$ cat src/rtl/fir_mac_sequencer.sv
// fir_mac_sequencer: tap sequencer and multiply-accumulate stage for a direct-form FIR.
// Define FIR_SATURATE_EN to clamp results to DATA_WIDTH; otherwise the low bits wrap.
module fir_mac_sequencer #(
    parameter int ADDR_WIDTH      = 4,
    parameter int DATA_ADDR_WIDTH = 6,
    parameter int DATA_WIDTH      = 32,
    parameter int FRAC_BITS       = 16
) (
    input  logic                       clk,
    input  logic                       rst_n,
    input  logic                       start,
    output logic                       busy,
    output logic                       done,
    output logic [ADDR_WIDTH-1:0]      h_addr,
    output logic [DATA_ADDR_WIDTH-1:0] x_addr,
    output logic                       R_en,
    input  logic [DATA_WIDTH-1:0]      h_in,
    input  logic [DATA_WIDTH-1:0]      x_in,
    output logic [DATA_WIDTH-1:0]      y_out,
    output logic [DATA_ADDR_WIDTH-1:0] y_index,
    output logic                       y_valid,
    input  logic                       y_ready
);

    localparam int PROD_WIDTH = 2 * DATA_WIDTH;
    localparam int ACC_WIDTH  = 2 * DATA_WIDTH + ADDR_WIDTH;

    typedef enum logic [2:0] {
        IDLE,
        FETCH,
        DRAIN,
        OUTPUT,
        DONE
    } state_t;

    state_t                      state;
    logic [DATA_ADDR_WIDTH-1:0]  n;
    logic [ADDR_WIDTH-1:0]       k;
    logic signed [ACC_WIDTH-1:0] acc;
    logic                        tap_valid;

    logic signed [PROD_WIDTH-1:0] h_ext;
    logic signed [PROD_WIDTH-1:0] x_ext;
    logic signed [PROD_WIDTH-1:0] prod;
    logic signed [ACC_WIDTH-1:0]  acc_next;
    logic [DATA_WIDTH-1:0]        y_conv;
    logic [ADDR_WIDTH-1:0]        k_inc;
    logic [DATA_ADDR_WIDTH-1:0]   k_inc_ext;
    logic [DATA_ADDR_WIDTH-1:0]   n_inc;
    logic                         last_tap;
    logic                         last_sample;

    // Operands are sign-extended so the truncated product is the exact signed product.
    assign h_ext = {{DATA_WIDTH{h_in[DATA_WIDTH-1]}}, h_in};
    assign x_ext = {{DATA_WIDTH{x_in[DATA_WIDTH-1]}}, x_in};
    assign prod  = h_ext * x_ext;

    assign acc_next = tap_valid
                    ? acc + {{ADDR_WIDTH{prod[PROD_WIDTH-1]}}, prod}
                    : acc;

    assign k_inc       = k + ADDR_WIDTH'(1);
    assign k_inc_ext   = DATA_ADDR_WIDTH'(k_inc);
    assign n_inc       = n + DATA_ADDR_WIDTH'(1);
    assign last_tap    = &k;
    assign last_sample = &n;

`ifdef FIR_SATURATE_EN
    localparam logic signed [ACC_WIDTH-1:0] Y_MAX =
        {{(ACC_WIDTH-DATA_WIDTH+1){1'b0}}, {(DATA_WIDTH-1){1'b1}}};
    localparam logic signed [ACC_WIDTH-1:0] Y_MIN =
        {{(ACC_WIDTH-DATA_WIDTH+1){1'b1}}, {(DATA_WIDTH-1){1'b0}}};

    logic signed [ACC_WIDTH-1:0] acc_shift;

    assign acc_shift = acc_next >>> FRAC_BITS;

    always_comb begin
        y_conv = acc_shift[DATA_WIDTH-1:0];
        if (acc_shift > Y_MAX) begin
            y_conv = Y_MAX[DATA_WIDTH-1:0];
        end else if (acc_shift < Y_MIN) begin
            y_conv = Y_MIN[DATA_WIDTH-1:0];
        end
    end
`else
    // Wrapping keeps only the bits an arithmetic shift would land in the output.
    assign y_conv = acc_next[FRAC_BITS +: DATA_WIDTH];
`endif

    always_ff @(posedge clk or posedge rst_n) begin
        if (rst_n) begin
            state     <= IDLE;
            n         <= '0;
            k         <= '0;
            acc       <= '0;
            tap_valid <= 1'b0;
            busy      <= 1'b0;
            done      <= 1'b0;
            h_addr    <= '0;
            x_addr    <= '0;
            R_en      <= 1'b0;
            y_out     <= '0;
            y_index   <= '0;
            y_valid   <= 1'b0;
        end else begin
            tap_valid <= R_en;
            acc       <= acc_next;
            done      <= 1'b0;
            unique case (state)
                IDLE: begin
                    if (start) begin
                        state  <= FETCH;
                        busy   <= 1'b1;
                        n      <= '0;
                        k      <= '0;
                        acc    <= '0;
                        h_addr <= '0;
                        x_addr <= '0;
                        R_en   <= 1'b1;
                    end
                end
                FETCH: begin
                    if (last_tap) begin
                        state <= DRAIN;
                        R_en  <= 1'b0;
                    end else begin
                        k      <= k_inc;
                        h_addr <= k_inc;
                        x_addr <= n - k_inc_ext;
                        R_en   <= (k_inc_ext <= n);
                    end
                end
                DRAIN: begin
                    state   <= OUTPUT;
                    y_out   <= y_conv;
                    y_index <= n;
                    y_valid <= 1'b1;
                end
                OUTPUT: begin
                    if (y_ready) begin
                        y_valid <= 1'b0;
                        if (last_sample) begin
                            state <= DONE;
                            done  <= 1'b1;
                        end else begin
                            state  <= FETCH;
                            n      <= n_inc;
                            k      <= '0;
                            acc    <= '0;
                            h_addr <= '0;
                            x_addr <= n_inc;
                            R_en   <= 1'b1;
                        end
                    end
                end
                DONE: begin
                    state <= IDLE;
                    busy  <= 1'b0;
                end
                default: begin
                    state <= IDLE;
                end
            endcase
        end
    end

endmodule

$ cat config.mk
export PLATFORM = ihp-sg13g2
export DESIGN_NAME = fir_mac_sequencer
export DESIGN_NICKNAME = d
export VERILOG_FILES = /design/src/rtl/fir_mac_sequencer.sv
export SDC_FILE = /design/constraint.sdc
export NUM_CORES = 2
export LEC_CHECK = 0
export ABC_AREA = 1
export BUFFER_PORTS_ARGS = -buffer_cell sg13g2_buf_2
export CAP_MARGIN = 20
export CORE_ASPECT_RATIO = 1.1
export CORE_MARGIN = 30
export CORE_UTILIZATION = 60
export DETAILED_ROUTE_END_ITERATION = 8
export GPL_TIMING_DRIVEN = 0
export PLACE_DENSITY = 0.78
export SKIP_CTS_REPAIR_TIMING = 1
export SYNTH_ARGS = -nofsm -noshare
export SYNTH_HDL_FRONTEND = slang
export SYNTH_SLANG_ARGS = --single-unit
$ cat constraint.sdc
create_clock -name clk -period 6.5 [get_ports clk]
set_clock_uncertainty 0.05 [all_clocks]
set_input_delay 0.975 -clock clk [delete_from_list [all_inputs] [get_ports clk]]
set_output_delay 0.975 -clock clk [all_outputs]
set_load 0.005 [all_outputs]
==> summary.md <==
| Metric | Value |
|---|---|
| Outcome | finished with violations |
| Violated checks | max-fanout violations, negative setup slack |
| Post-synthesis sequential area ratio | 0.07191 |
| Synth-to-layout area growth | 7.602% |
| Commonest non-fill, non-tap cell in the layout | nand2_1 |
| Synthesized net count | 7,188 |
| # rows | 97 |
| Startpoint types | primary input |
| Count of state elements after synthesis | 110 |
| Htree depth | 4 |
| Vias in the first global route | between 40,000 and 50,000 |
| IO Pins | 120 |
| Max Root-Sink Buffers | 2 |
| WP buf/inv | 40 |
| Post-layout nets | slightly below 8,000 |
| First-pass GRT wire length | 252,700 um |
| Drt drc | 0 |
| Num CTS Buffers | 17 |
| Critical Setup Path Class | in2reg |
| Clk slew on worst S/H paths | ~30 ps |
| Congestion Overflow GR | 0 |
| Top sig layer | Metal5 |
| Starting Density | 0.6074 |
| Final setup margin | -518.6 ps |
| RePlAce Congestion | between 0.4 and 0.5 |
| TritonRoute pass-1 iters | 6 |
| Min Hold Slack | between 150 and 200 ps |
| Most used cell, CP | buf_1 |
| Clock Latency Late Sink | roughly 230 ps |
| Metal4 routed wirelength | between 8000 and 9000 um |
| Max Cap Viol | 0 |
| Die Area | between 0.15 and 0.2 mm2 |
| Worst R2R End | y_out[4]$_DFFE_PP0P_ |
| Worst r2r src | acc[0]$_DFF_PP0_ |
| Metal3 Wirelength | 77,100 um |
| Slew @ Worst Pin | around 360 ps |
| Taps Inserted | 0 |
| Core Area | approximately 0.12 mm2 |
| HP Class | reg2reg |
| Period utilization | 1.080 |
| FMAX | roughly 0.14 GHz |
| Fin. max-slew vios | 0 |
| CP Max Fanout | 8 |
| CP endpoint kind | flop |
| WP data arrival | just over 7000 ps |
| Initial antenna violation count | 4 |
| Post-synthesis cell count | roughly 7,100 |
| Largest net degree at the start of global routing | 17 |
| Number of vias in the routed layout | between 40,000 and 50,000 |
| TritonCTS clock tree | done |
| Routed len/inst | 21.87 um |
| Share of cells above drive strength 1 | 0.1026 |
| Delay-heaviest family, CP | buffers and inverters |
| Largest stage delay, worst path | 210 ps |
| Yosys warns | 1 |
| Hold Violations, Final | 0 |
| Post-route ant nets | 0 |
| Port Buffers | 59 |
| Distinct cells, synth | 37 |
| Post-DP HPWL | between 100,000 and 150,000 um |
| Worst Reg-to-Reg Cells | 61 |
| Clock Tree Root | buf_16 |
| Die X | ~400 um |
| Req. time, crit path | 6550 ps |
| RSZ-0062 raised after global routing | true |
| 1st-iter DRT viols | 2,215 |
| CTS sink cnt | 110 |
| Hold EP | tap_valid$_DFF_PP0_ |
| Most frequent cells in the layout | 1,330 x nand2_1, 952 x xor2_1, 735 x xnor2_1, 664 x inv_1, 624 x nor2_1 |
| Max-fanout violation count | 1 |
| Overall Global Routing Usage | 0.1200 |
| Via-to-Cell Ratio | ~5.7 |
| Die span in y | roughly 430 um |
| R2R setup slack | approximately 1300 ps |
| Syn_area_per_cell | approximately 11 um2 |
| Final setup vio count | 13 |
| CP max-delay cell | nand3_1 |
| Dpl ws | -1070 ps |
| Min-delay src | R_en$_DFFE_PP0P_ |
| Routed length on Metal2 | between 80,000 and 90,000 um |
| Rel. slew slack | 0.8578 |
| Tmin final | roughly 7000 ps |
| Hold Path Cell Cnt | 0 |
| Mapped Area | 0.07494 mm2 |
| Total Routed Length | between 150,000 and 200,000 um |
-- per-layer routing --
metal,up-vias,global-route usage
Metal1,23010,-
Metal2,19140,0.2752
Metal3,1316,0.2094
Metal4,25,0.001820
Metal5,-,0
-- synth_stat cells (all sizes together) --
library cell / instances / share of area
and3: 3 / 0.00051
nand3: 262 / 0.032
or2: 16 / 0.0019
nand2b: 254 / 0.032
a22oi: 32 / 0.0046
o21ai: 200 / 0.024
nor2b: 139 / 0.017
a221oi: 7 / 0.0014
nand2: 1622 / 0.17
nor4: 1 / 0.00015
a21o: 220 / 0.037
buf: 359 / 0.060
nand4: 3 / 0.00044
mux2: 2 / 0.00048
inv: 698 / 0.052
a21oi: 568 / 0.070
and2: 223 / 0.027
nand3b: 10 / 0.0017
dfrbpq: 110 / 0.072
xor2: 952 / 0.18
nor2: 670 / 0.066
xnor2: 735 / 0.14
nor3: 34 / 0.0043
-- metrics by stage --
step                        util  area, um2  cells  TNS (ps)
after detailed placement  0.6247      77070   7399    -18830
after CTS                 0.6311      77860   7418    -10970
after floorplan                -      74940   7120         0
final                     0.6536      80640   7645     -2731
after global routing      0.6536      80630   7644    -10710
after global placement    0.6118      75480   7179     -4759
-- logic make-up after synthesis --
group,synth area share
buf+inv,0.1123
compound gates,0.1373
mux,0.0004842
xor+xnor,0.3268
flops,0.07191
simple gates,0.3513
-- state kept, by name (all words and copies together) (netlist names) --
register / cells
acc: 48
y_out: 32
n: 6
x_addr: 6
y_index: 6
k: 4
state: 3
R_en: 1
busy: 1
done: 1
tap_valid: 1
y_valid: 1
-- worst register-to-register path: cells and delay by family (launching register included) --
family | cells | stage delay [ps]
buffers and inverters | 30 | 2110
DFF | 1 | 190
and+or+nand+nor | 22 | 1700
AOI/OAI and AO/OA | 9 | 1010
-- how the worst max path moves through the flow --
stage / start / end / slack [ps] / cells past startpoint
CTS: x_in[3] / y_out[31]$_DFFE_PP0P_ / -840 / 68
detailed placement: x_in[3] / y_out[31]$_DFFE_PP0P_ / -1070 / 68
finish: x_in[3] / y_out[4]$_DFFE_PP0P_ / -520 / 72
floorplan: x_in[3] / y_out[31]$_DFFE_PP0P_ / 500 / 70
global placement: x_in[3] / y_out[31]$_DFFE_PP0P_ / -520 / 64
global route: x_in[3] / y_out[4]$_DFFE_PP0P_ / -900 / 72
-- layout make-up --
| cell class | instances | area (um2) |
|---|---|---|
| plain buffers | 353 | 4531 |
| multi-input cells | 5953 | 61690 |
| clock buffers | 17 | 771.1 |
| inverters | 698 | 3905 |
| repair buffers | 508 | 4322 |
| clock inverters | 2 | 10.89 |
| diodes | 4 | 21.77 |
| flip-flops and latches | 110 | 5389 |
| fillers | 7006 | 42730 |
Power is not shown: default switching activity piles up to over one toggle a cycle in this logic, so the estimate is an artifact.
